**src/rtl/fetch_stage.sv**
```systemverilog
// Instruction fetch stage and IF/ID pipeline register: owns the PC, splits
// two-word instructions into two beats and injects the interrupt slot.
module fetch_stage #(
    parameter int               PC_W     = 32,
    parameter logic [PC_W-1:0]  RESET_PC = 32'h0000_0000,
    parameter logic [PC_W-1:0]  INT_PC   = 32'h0000_0002
) (
    input  logic             Clk,
    input  logic             Rst,
    input  logic [15:0]      InstrData,
    input  logic [15:0]      InPort,
    input  logic             IntReq,
    input  logic             Stall,
    input  logic             Flush,
    input  logic             BranchTaken,
    input  logic [PC_W-1:0]  BranchTarget,
    output logic [PC_W-1:0]  InstrAddr,
    output logic [68:0]      Out
);

    // The interrupt slot is a one-edge action taken from RUN that always
    // returns to RUN, so it needs no state of its own in the register.
    typedef enum logic {
        ST_RUN,
        ST_IMM
    } state_t;

    typedef enum logic [1:0] {
        ACT_SQUASH,
        ACT_HOLD,
        ACT_INJECT,
        ACT_FETCH
    } act_t;

    state_t           state_q, state_d;
    act_t             act;
    logic [PC_W-1:0]  pc_q, pc_d, pc_inc;
    logic             int_pend_q, int_pend_d;
    logic [68:0]      out_q, out_d;

    assign pc_inc    = pc_q + 1'b1;
    assign InstrAddr = pc_q;
    assign Out       = out_q;

    // Per-edge priority: squash/redirect, then stall, then interrupt at an
    // instruction boundary, then a normal fetch.
    always_comb begin
        // NOTE: default first so every path assigns act and no latch is inferred.
        act = ACT_FETCH;
        if (Flush || BranchTaken)
            act = ACT_SQUASH;
        else if (Stall)
            act = ACT_HOLD;
        else if (state_q == ST_RUN && int_pend_q)
            act = ACT_INJECT;
    end

    // Next-state logic.
    always_comb begin
        state_d = state_q;
        case (act)
            ACT_SQUASH: state_d = ST_RUN;
            ACT_HOLD:   state_d = state_q;
            ACT_INJECT: state_d = ST_RUN;
            ACT_FETCH:  state_d = (state_q == ST_RUN && InstrData[0]) ? ST_IMM : ST_RUN;
        endcase
    end

    // Output / datapath logic: next PC, next bundle, pending interrupt.
    always_comb begin
        pc_d       = pc_q;
        out_d      = out_q;
        int_pend_d = int_pend_q | IntReq;
        case (act)
            ACT_SQUASH: begin
                out_d = '0;
                if (BranchTaken)
                    pc_d = BranchTarget;
            end
            ACT_HOLD: begin
                pc_d  = pc_q;
                out_d = out_q;
            end
            ACT_INJECT: begin
                out_d      = {InPort, pc_q, 16'h0000, 1'b1, 1'b1, 1'b0, 2'b00};
                pc_d       = INT_PC;
                int_pend_d = IntReq;
            end
            ACT_FETCH: begin
                out_d = {InPort, pc_inc, InstrData, 1'b0, 1'b1,
                         (state_q == ST_IMM), 2'b00};
                pc_d  = pc_inc;
            end
        endcase
    end

    // State register.
    always_ff @(posedge Clk or negedge Rst) begin
        if (!Rst) begin
            // NOTE: the bundle register is reset as well, so decode never sees a stale valid beat.
            state_q    <= ST_RUN;
            pc_q       <= RESET_PC;
            int_pend_q <= 1'b0;
            out_q      <= '0;
        end else begin
            // NOTE: non-blocking assignments so every register samples pre-edge values.
            state_q    <= state_d;
            pc_q       <= pc_d;
            int_pend_q <= int_pend_d;
            out_q      <= out_d;
        end
    end

endmodule

```
**config.mk**
```make
export PLATFORM = ihp-sg13g2
export DESIGN_NAME = fetch_stage
export DESIGN_NICKNAME = d
export VERILOG_FILES = /design/src/rtl/fetch_stage.sv
export SDC_FILE = /design/constraint.sdc
export NUM_CORES = 1
export LEC_CHECK = 0
export BUFFER_PORTS_ARGS = -buffer_cell sg13g2_buf_2
export CORE_MARGIN = 35
export CORE_UTILIZATION = 54
export DETAILED_ROUTE_END_ITERATION = 12
export PLACE_DENSITY_LB_ADDON = 0.25
export RECOVER_POWER = 25
export SLEW_MARGIN = 20
export SYNTH_ARGS = -nofsm -noshare
export SYNTH_HDL_FRONTEND = slang
export SYNTH_SLANG_ARGS = --single-unit
```
**constraint.sdc**
```tcl
create_clock -name Clk -period 1.5 [get_ports Clk]
set_input_delay 0.15 -clock Clk [delete_from_list [all_inputs] [get_ports Clk]]
set_output_delay 0.15 -clock Clk [all_outputs]
set_load 0.005 [all_outputs]
```
==> summary.txt, run 1 <==
Power and ir drop
  – Net load switching power: 0.00134 W
  – Cell-internal power: 0.00575 W
  – Gate power share: 0.105
  – Clock network power share: 0.343
  – Worst vdd ir: 12400 uV
  – Leak: 449 nW
  – PwrDens: 544 mW/mm2
  – Tot Pwr: 0.00710 W
  – Flop pwr share: 0.552
  – Switching Share: 0.189

Critical path
  – CP max stage cell: or3_1
  – Crit Path Max Fanout: 6
  – CP Launch Type: flop
  – CP Data Arrival Time: 1.61 ns
  – Critical path type: reg2reg
  – R2R setup slack: 0.04 ns
  – Largest stage delay on the critical path: 0.29 ns
  – Worst reg2reg path depth: 6
  – Worst r2r src: InstrAddr[5]
  – RR Endpoint: InstrAddr[29]
  – CP required: 1.65 ns
  – Crit. End Element: flop
  – Most frequent cell on the critical path: or3_1
  – Worst path cell trace: nand3_1 > or3_1 > buf_4 > or3_1 > or2_1 > a221oi_1

Clocking
  – Clock buffer depth: 2
  – Root Driver: buf_8
  – Number of CTS-inserted buffers: 17
  – H-tree depth: 4
  – Skew-Pair Late Insertion Delay: 0.31 ns
  – Total clock sinks: 101
  – CTS tree: done
  – Reg clk slew, reported paths: 0.03 ns

Synth
  – Yosys warns: 1
  – Seq/Total Area, Yosys: 0.473
  – Post-synth top flop: dfrbpq_1
  – Yosys reg bits: 101
  – Post-synthesis cell type count: 36
  – Mapped Cells: 654
  – Mapped Area: 0.0105 mm2
  – Syn Area/Cell: 16.0 um2

Placement
  – # port buffers: 168
  – Final HPWL DP: 23.7 mm
  – Placer congestion estimate: 0.566
  – Place WS: 0.0336 ns

Drt
  – Via Count: 5882
  – Post-Route WL: 29.3 mm
  – First-pass detailed-route iteration total: 5
  – DRT antenna net count: 0
  – Vias per inst: 6.46
  – Metal3 WL: 12.6 mm
  – Initial DRC count: 437
  – Metal4 WL: 1.33 mm
  – DRC: 0
  – Routed length per placed instance: 32.2 um
  – Wl on Metal2: 15.4 mm

Finish
  – Most common cell after layout, fill and taps aside: buf_2
  – Area Growth Syn to Fin: 24.6%
  – Most frequent cells in the layout: 173 x buf_2, 113 x buf_1, 101 x dfrbpq_1
  – Area of the multi-input gates: 0.00441 mm2
  – Share of cells above drive strength 1: 0.236
  – Reg area: 0.00495 mm2
  – Ant diodes: 0
  – FILL cells: 918
  – Final #Nets: 971

GRT
  – Initial antenna violation count: 0
  – First-pass GRT wire length: 42.1 mm
  – Overall routing resource usage: 0.0848
  – Largest net degree at the start of global routing: 17
  – Vias in the first global route: 5615
  – Total gr overflow: 0

Floorplanning
  – Die H: 209 um
  – Number of tapcells: 0
  – Die area: 0.0438 mm2
  – Row cnt: 36
  – Core Region: 0.0189 mm2
  – IO Pins: 171
  – Die width: 209 um
  – Starting Density: 0.555

STA
  – Tcrit/Tclk final: 0.976
  – Endpoints failing setup: 0
  – Slew Limit Fails: 0
  – Final hold vios: 0
  – Relative slew margins: 0.876
  – Final min period: 1.46 ns
  – Slew @ Worst Pin: 0.312 ns
  – Max-fanout violation count: 1
  – Final setup margin: 0.0362 ns
  – Setup tns final: 0 ns
  – FMAX: 0.683 GHz
  – WHS: 0.0311 ns
  – Clk_skew: 0.0134 ns

Hold path
  – Hold Startpoint: InPort[1]
  – WHS Path Cells: 3
  – Worst-case hold path end point: Out[54]
  – Hold Crit Class: in2reg

Status
  – Failing checks: max-fanout violations
  – Outcome: finished, violations left

Run
  – Maxcap violations: 0
[worst max path at each step]
stage	start	end	slack, ns
floorplan	InstrAddr[0]	InstrAddr[29]	0.20
global placement	InstrAddr[2]	Out[31]	0.12
detailed placement	InstrAddr[2]	Out[34]	0.03
CTS	InstrAddr[3]	Out[34]	0.05
global route	InstrAddr[3]	Out[34]	-0.02
finish	InstrAddr[5]	InstrAddr[29]	0.04
[stage by stage]
| stage | area, um2 | util | std cells |
|---|---|---|---|
| after floorplan | 10500 | - | 655 |
| after global placement | 12000 | 0.637 | 866 |
| after detailed placement | 12000 | 0.637 | 866 |
| after CTS | 12900 | 0.682 | 897 |
| after global routing | 13000 | 0.691 | 910 |
| final | 13000 | 0.691 | 910 |
[power by group through the flow]
| stage | sequential, W | clock [W] | combinational (W) |
|---|---|---|---|
| after floorplan | 0.00393 | 0 | 0.000413 |
| after global placement | 0.00394 | 0 | 0.000706 |
| after detailed placement | 0.00394 | 0 | 0.000725 |
| after CTS | 0.00391 | 0.00247 | 0.000736 |
| after global routing | 0.00392 | 0.00257 | 0.000823 |
| final | 0.00391 | 0.00244 | 0.000746 |
[flip-flops by register name (all words and copies together), names as in the netlist]
register / cells
Out: 67
InstrAddr: 32
int_pend_q: 1
state_q: 1
[per-layer routing]
metal | vias up | share of wire | GRT usage
Metal1 | 2859 | - | -
Metal2 | 2766 | 0.52 | 0.215
Metal3 | 251 | 0.43 | 0.132
Metal4 | 6 | 0.045 | 0.00156
Metal5 | - | 0.00034 | 0
[kinds of logic after synthesis]
family | share of synthesized area
AO/OA/AOI/OAI | 0.155
buffers and inverters | 0.106
flip-flops | 0.473
multiplexers | 0.00711
AND/OR/NAND/NOR | 0.225
XOR/XNOR | 0.0333
other | 0.000693
[area by class of cell]
type                            instances  share of cell area
Inverter                               34              0.0143
Multi-Input combinational cell        442               0.338
Timing Repair Buffer                  303               0.205
Tie cell                                2             0.00111
Sequential cell                       101               0.379
Clock inverter                         11             0.00459
Clock buffer                           17              0.0575
[worst max-delay path, delay by kind of cell (launching register included)]
family / cells / cell delay, ns
AOI/OAI and AO/OA: 1 / 0.14
and+or+nand+nor: 4 / 0.87
buffers and inverters: 1 / 0.13
DFF: 1 / 0.18
[cells in the mapped netlist (all sizes together), types with 4 or more instances]
master | number | share of area
nand4 | 15 | 0.016
and2 | 8 | 0.0069
and3 | 4 | 0.0049
nor3 | 13 | 0.013
inv | 34 | 0.018
xor2 | 5 | 0.0069
mux2 | 4 | 0.0071
and4 | 4 | 0.0055
dfrbpq | 101 | 0.47
or2 | 5 | 0.0043
nand2b | 10 | 0.0087
nor2b | 6 | 0.0052
a221oi | 7 | 0.0097
or3 | 8 | 0.0097
buf | 76 | 0.088
nor4 | 20 | 0.032
a22oi | 36 | 0.037
nor2 | 25 | 0.017
nand2 | 83 | 0.058
o21ai | 55 | 0.048
or4 | 7 | 0.0097
nand3 | 38 | 0.033
a21oi | 67 | 0.058
xnor2 | 19 | 0.026
[repair_timing]
item	CTS	global route
endpoints found under the setup margin	2	7
hold buffers	1	9
gates resized for setup	0	2
pin swaps	1	5
setup buffers	2	4
endpoints found under the hold margin	1	9
Note: power is estimated with default switching activity, not from simulation.
==> inputs of run 2 (changes only) <==
PLACE_DENSITY = 0.89   (was unset)
PLACE_DENSITY_LB_ADDON = unset   (was 0.25)
==> run 2 against run 1 <==
  * The flow still finishes with violations (max-fanout violations)
  * Utilization shrank 0.89 points
  * Maximum frequency grew 1.7%
  * Combinational power shrank 2.7%
  * Power shrank 0.52%
  * Clock power is essentially flat
  * Sequential share of layout area grew 0.50 points
  * Cell area shrank 1.3%
  * Clock skew grew 0.0018 ns
  * Via count shrank 2.0%
  * Non-clock buffer count shrank 12
  * Critical endpoint is now InstrAddr[18]
  * Highest routed layer unchanged
==> summary.txt, run 2 (same netlist as run 1, synthesis figures left out) <==
Run
  – Maxcap violations: 0 (unchanged)

Hold path
  – WHS Path Cells: 2 (-1)
  – Hold Startpoint: IntReq
  – Hold Crit Class: in2reg
  – Worst-case hold path end point: int_pend_q

Critical path
  – CP bufs+invs: 3 (+2)
  – Crit Path Max Fanout: 5 (-1)
  – Worst path cell trace: nand3_1 > buf_4 > buf_1 > nor4_2 > buf_1 > nand4_1 > or4_1 > nand3_1
  – Worst reg2reg path depth: 8 (+2)
  – Delay-heaviest family, CP: simple AND/OR/NAND/NOR gates
  – RR Endpoint: InstrAddr[18]
  – Largest stage delay on the critical path: 0.22 ns (-0.07 ns)
  – R2R setup slack: 0.06 ns (+0.02 ns)
  – Crit. End Element: flop
  – CP max stage cell: dfrbpq_1
  – CP Launch Type: flop
  – CP required: 1.68 ns (+0.03 ns)
  – Critical path type: reg2reg
  – CP Data Arrival Time: 1.62 ns (about the same)
  – Worst r2r src: InstrAddr[2]

Finish
  – Share of cells above drive strength 1: 0.241 (+0.00427)
  – Max reg flops: 67 (unchanged)
  – Most frequent cells in the layout: 175 x buf_2, 110 x buf_1, 101 x dfrbpq_1
  – Area Growth Syn to Fin: 22.9%
  – Final #Nets: 959 (-1.2%)
  – Most common cell after layout, fill and taps aside: buf_2
  – Ant diodes: 0 (unchanged)

Power and ir drop
  – PwrDens: 548 mW/mm2 (+0.78%)
  – Leak: 453 nW (+0.98%)
  – Worst vdd ir: 7590 uV (-39%)

STA
  – Tcrit/Tclk final: 0.960 (-0.0161)
  – WHS: 0.0349 ns (+0.00379 ns)
  – FMAX: 0.695 GHz (+1.7%)
  – Endpoints failing setup: 0 (unchanged)
  – Final hold vios: 0 (unchanged)
  – Final min period: 1.44 ns (-0.0241 ns)
  – Final setup margin: 0.0604 ns (+0.0241 ns)
  – Max-fanout violation count: 1 (unchanged)
  – Relative slew margins: 0.882 (+0.00618)
  – Slew @ Worst Pin: 0.296 ns (-0.0155 ns)
  – Setup tns final: 0 ns (unchanged)
  – Clk_skew: 0.0153 ns (+0.00184 ns)
  – Slew Limit Fails: 0 (unchanged)

Floorplanning
  – Die width: 209 um (unchanged)
  – IO Pins: 171 (unchanged)
  – Die area: 0.0438 mm2 (unchanged)
  – Row cnt: 36 (unchanged)
  – Die H: 209 um (unchanged)
  – Core Region: 0.0189 mm2 (unchanged)
  – Number of tapcells: 0 (unchanged)
  – Starting Density: 0.555 (unchanged)

Drt
  – DRT antenna net count: 0 (unchanged)
  – Vias per inst: 6.42 (-0.70%)
  – Routed length per placed instance: 31.9 um (-1.2%)
  – Metal4 WL: 1.36 mm (+2.3%)
  – Via Count: 5764 (-2.0%)
  – Post-Route WL: 28.6 mm (-2.5%)
  – Wl on Metal2: 14.5 mm (-5.7%)
  – First-pass detailed-route iteration total: 4 (-1)
  – DRC: 0 (unchanged)
  – Initial DRC count: 388 (-11%)
  – Metal3 WL: 12.7 mm (+0.27%)

Placement
  – Placer congestion estimate: 0.572 (+1.1%)
  – # port buffers: 168 (unchanged)
  – Final HPWL DP: 23.3 mm (-1.5%)
  – Place WS: 0.0357 ns (+0.00202 ns)

Clocking
  – Reg clk slew, reported paths: 0.03 ns (about the same)
  – Number of CTS-inserted buffers: 17 (unchanged)
  – CTS tree: done
  – Clock buffer depth: 2 (unchanged)
  – Root Driver: buf_8
  – Skew-Pair Late Insertion Delay: 0.30 ns (about the same)
  – H-tree depth: 4 (unchanged)
  – Total clock sinks: 101 (unchanged)

Status
  – Outcome: finished, violations left
  – Failing checks: max-fanout violations

GRT
  – Initial antenna violation count: 0 (unchanged)
  – Overall routing resource usage: 0.0832 (-0.00156)
  – First-pass GRT wire length: 41.8 mm (-0.89%)
  – Total gr overflow: 0 (unchanged)
  – Vias in the first global route: 5545 (-1.2%)
  – Largest net degree at the start of global routing: 17 (unchanged)
==> run 2: cell count changes in the layout (fill, tap and decap cells not counted) <==
cell	change
buf_2	+2
and4_2	+1
dlygate4sd3_1	-9
buf_4	-3
buf_8	+1
buf_1	-3
and4_1	-1
==> run 2: per-layer routing <==
metal,GRT usage,vias up,part of all wire
Metal1,-,2826,-
Metal3,0.133,284,0.44
Metal2,0.207,2642,0.51
Metal5,0,-,0.0030
Metal4,0.000975,12,0.047
==> run 2: where the power goes <==
| part | switching, W | total [W] | internal, W |
|---|---|---|---|
| sequential | 0.0000945 | 0.00392 | 0.00382 |
| clock | 0.000799 | 0.00242 | 0.00162 |
| combinational | 0.000427 | 0.000726 | 0.000298 |
| total | 0.00132 | 0.00706 | 0.00574 |
==> run 2: layout make-up <==
class	instances	area [um2]
fillers	942	6010
multi-input cells	442	4410
clock buffers	17	749
flip-flops and latches	101	4950
repair buffers	291	2500
clock inverters	11	59.9
tie cells	2	14.5
inverters	34	187
==> run 2: worst reg2reg max path, stage by stage, from the launching register on <==
cell      delay, ns
dfrbpq_1       0.22
nand3_1        0.10
buf_4          0.11
buf_1          0.08
nor4_2         0.21
buf_1          0.17
nand4_1        0.18
or4_1          0.20
nand3_1        0.05
==> run 2: per-stage QoR <==
step / util / std cells / area, um2 / total power (W)
after floorplan: - / 655 / 10500 / 0.00434
after global placement: 0.636 / 864 / 12000 / 0.00464
after detailed placement: 0.636 / 864 / 12000 / 0.00466
after CTS: 0.679 / 892 / 12800 / 0.00709
after global routing: 0.682 / 898 / 12900 / 0.00728
final: 0.682 / 898 / 12900 / 0.00706
==> run 2: repair_timing <==
item	in CTS	in global routing
gates resized for setup	0	3
endpoints found under the hold margin	0	1
setup endpoints to repair	0	18
setup buffers	0	5
hold buffers	0	1
==> run 2: worst max path at each step <==
stage               depth (start not counted)    startpoint             to
detailed placement                          6  InstrAddr[2]        Out[35]
global placement                            6  InstrAddr[2]        Out[35]
finish                                      8  InstrAddr[2]  InstrAddr[18]
CTS                                         6  InstrAddr[2]        Out[35]
global route                                8  InstrAddr[2]        Out[46]
floorplan                                   9  InstrAddr[0]  InstrAddr[29]
==> inputs of run 3 (changes only) <==
CORE_UTILIZATION = 50   (was 54)
PLACE_DENSITY = unset   (was 0.89)
PLACE_DENSITY_LB_ADDON = 0.05   (was unset)
==> run 3 against run 2 <==
  * The flow still finishes with violations (max-fanout violations)
  * Sequential cell count did not move
  * Final cell count did not move
  * Critical path depth fell by 3
  * Via count fell by 2.8%
  * Setup slack improved by 0.016 ns
  * Critical endpoint is now InstrAddr[29]
  * Largest power group unchanged
==> summary.txt, run 3 (same netlist as run 1, synthesis figures left out) <==
Critical path
  – CP Launch Type: flop
  – CP required: 1.64 ns (-0.04 ns)
  – Critical path type: reg2reg
  – Crit. End Element: flop
  – CP Data Arrival Time: 1.56 ns (-0.06 ns)
  – CP max stage cell: or4_1
  – Worst path cell trace: nand3_1 > or4_1 > or3_1 > or2_1 > a221oi_1
  – Largest stage delay on the critical path: 0.30 ns (+0.08 ns)
  – Crit Path Max Fanout: 6 (+1)

Finish
  – Area Growth Syn to Fin: 22.6%
  – Most frequent cells in the layout: 176 x buf_2, 112 x buf_1, 101 x dfrbpq_1
  – Fin cells: 898 (unchanged)
  – Ant diodes: 0 (unchanged)
  – Max reg flops: 67 (unchanged)
  – Share of cells above drive strength 1: 0.237 (-0.00334)
  – Most common cell after layout, fill and taps aside: buf_2
  – Final #Nets: 959 (unchanged)

Clocking
  – Root Driver: buf_8
  – Clock buffer depth: 2 (unchanged)
  – Number of CTS-inserted buffers: 17 (unchanged)
  – Skew-Pair Late Insertion Delay: 0.30 ns (about the same)
  – H-tree depth: 4 (unchanged)
  – Reg clk slew, reported paths: 0.03 ns (about the same)
  – CTS tree: done
  – Total clock sinks: 101 (unchanged)

Drt
  – DRC: 0 (unchanged)
  – Initial DRC count: 339 (-13%)
  – First-pass detailed-route iteration total: 4 (unchanged)
  – Routed length per placed instance: 32.7 um (+2.7%)
  – Post-Route WL: 29.4 mm (+2.7%)
  – DRT antenna net count: 0 (unchanged)
  – Metal4 WL: 1.02 mm (-25%)
  – Vias per inst: 6.24 (-2.8%)
  – Via Count: 5603 (-2.8%)
  – Wl on Metal2: 14.8 mm (+1.8%)
  – Metal3 WL: 13.6 mm (+7.4%)

STA
  – Clk_skew: 0.0145 ns (-0.000777 ns)
  – Final setup margin: 0.0764 ns (+0.0160 ns)
  – Max-fanout violation count: 1 (unchanged)
  – Final min period: 1.42 ns (-0.0160 ns)
  – Relative slew margins: 0.888 (+0.00580)
  – Slew @ Worst Pin: 0.281 ns (-0.0145 ns)
  – Setup tns final: 0 ns (unchanged)
  – FMAX: 0.702 GHz (+1.1%)
  – Endpoints failing setup: 0 (unchanged)
  – WHS: 0.0269 ns (-0.00795 ns)
  – RSZ-0062 raised after global routing: false
  – Slew Limit Fails: 0 (unchanged)
  – Final hold vios: 0 (unchanged)
  – Tcrit/Tclk final: 0.949 (-0.0107)

Placement
  – Final HPWL DP: 24.0 mm (+3.0%)
  – Placer congestion estimate: 0.566 (-1.1%)
  – # port buffers: 168 (unchanged)
  – Place WS: 0.0983 ns (+0.0626 ns)
  – Placed insts: 866 (+0.23%)

Power and ir drop
  – Worst vdd ir: 15000 uV (+98%)
  – PwrDens: 553 mW/mm2 (+0.82%)
  – Leak: 531 nW (+17%)

GRT
  – Initial antenna violation count: 0 (unchanged)
  – Overall routing resource usage: 0.0827 (-0.000573)
  – Total gr overflow: 0 (unchanged)
  – Vias in the first global route: 5726 (+3.3%)
  – Largest net degree at the start of global routing: 17 (unchanged)
  – First-pass GRT wire length: 42.3 mm (+1.2%)

Hold path
  – Hold Crit Class: in2reg

Floorplanning
  – Starting Density: 0.518 (-0.0365)
  – Core Region: 0.0202 mm2 (+7.0%)
  – Die width: 215 um (+2.6%)
  – Die area: 0.0461 mm2 (+5.3%)
  – IO Pins: 171 (unchanged)
  – Die H: 215 um (+2.6%)
  – Number of tapcells: 0 (unchanged)
  – Row cnt: 37 (+2.8%)

Status
  – Failing checks: max-fanout violations
  – Outcome: finished, violations left

Run
  – Maxcap violations: 0 (unchanged)
run 3: changes by cell type in the layout (fill, tap and decap cells not counted):
cell,change
buf_2,+1
and4_1,+1
buf_8,-2
and4_2,-1
buf_4,-1
buf_1,+2
run 3: area by class of cell:
cell class              count  area (um2)
clock inverters            11        59.9
multi-input cells         442        4410
clock buffers              17         749
fillers                  1080        7380
tie cells                   2        14.5
flip-flops and latches    101        4950
inverters                  34         187
repair buffers            291        2460
run 3: path summary, 6_finish.rpt:
path | startpoint | to | slack, ns | depth (start not counted)
setup reg to reg | InstrAddr[15] | InstrAddr[29] | 0.08 | 5
hold reg to reg | Out[2] | Out[2] | 0.30 | 2
setup / recovery | InstrAddr[15] | InstrAddr[29] | 0.08 | 5
hold / removal | InPort[11] | Out[64] | 0.03 | 3
max in group asynchronous | Rst | InstrAddr[24] | 0.69 | 3
min in group asynchronous | Rst | Out[16] | 0.18 | 1
run 3: repair_timing:
action	4_1_cts	5_1_grt
hold buffers	1	0
gates resized for setup	0	1
setup buffers	0	3
endpoints found under the hold margin	1	0
endpoints found under the setup margin	0	6
run 3: where the power goes:
| group | switching (W) | internal, W |
|---|---|---|
| sequential | 0.0000903 | 0.00382 |
| combinational | 0.000424 | 0.000295 |
| clock | 0.000844 | 0.00162 |
run 3: metal layers:
| layer | GRT usage | part of all wire | vias to the layer above |
|---|---|---|---|
| Metal4 | 0.00114 | 0.035 | 0 |
| Metal1 | - | - | 2830 |
| Metal5 | 0 | 0 | - |
| Metal2 | 0.197 | 0.50 | 2602 |
| Metal3 | 0.139 | 0.46 | 171 |
run 3: through the flow:
| step | power [W] | utilization | instance area, um2 |
|---|---|---|---|
| after floorplan | 0.00434 | - | 10500 |
| after global placement | 0.00465 | 0.593 | 12000 |
| after detailed placement | 0.00466 | 0.593 | 12000 |
| after CTS | 0.00713 | 0.634 | 12800 |
| after global routing | 0.00732 | 0.635 | 12800 |
| final | 0.00710 | 0.635 | 12800 |
run 3: critical path, delay by kind of cell (launching register included):
family	cells	cell delay (ns)
AND/OR/NAND/NOR	4	0.85
AO/OA/AOI/OAI	1	0.16
flip-flops	1	0.26
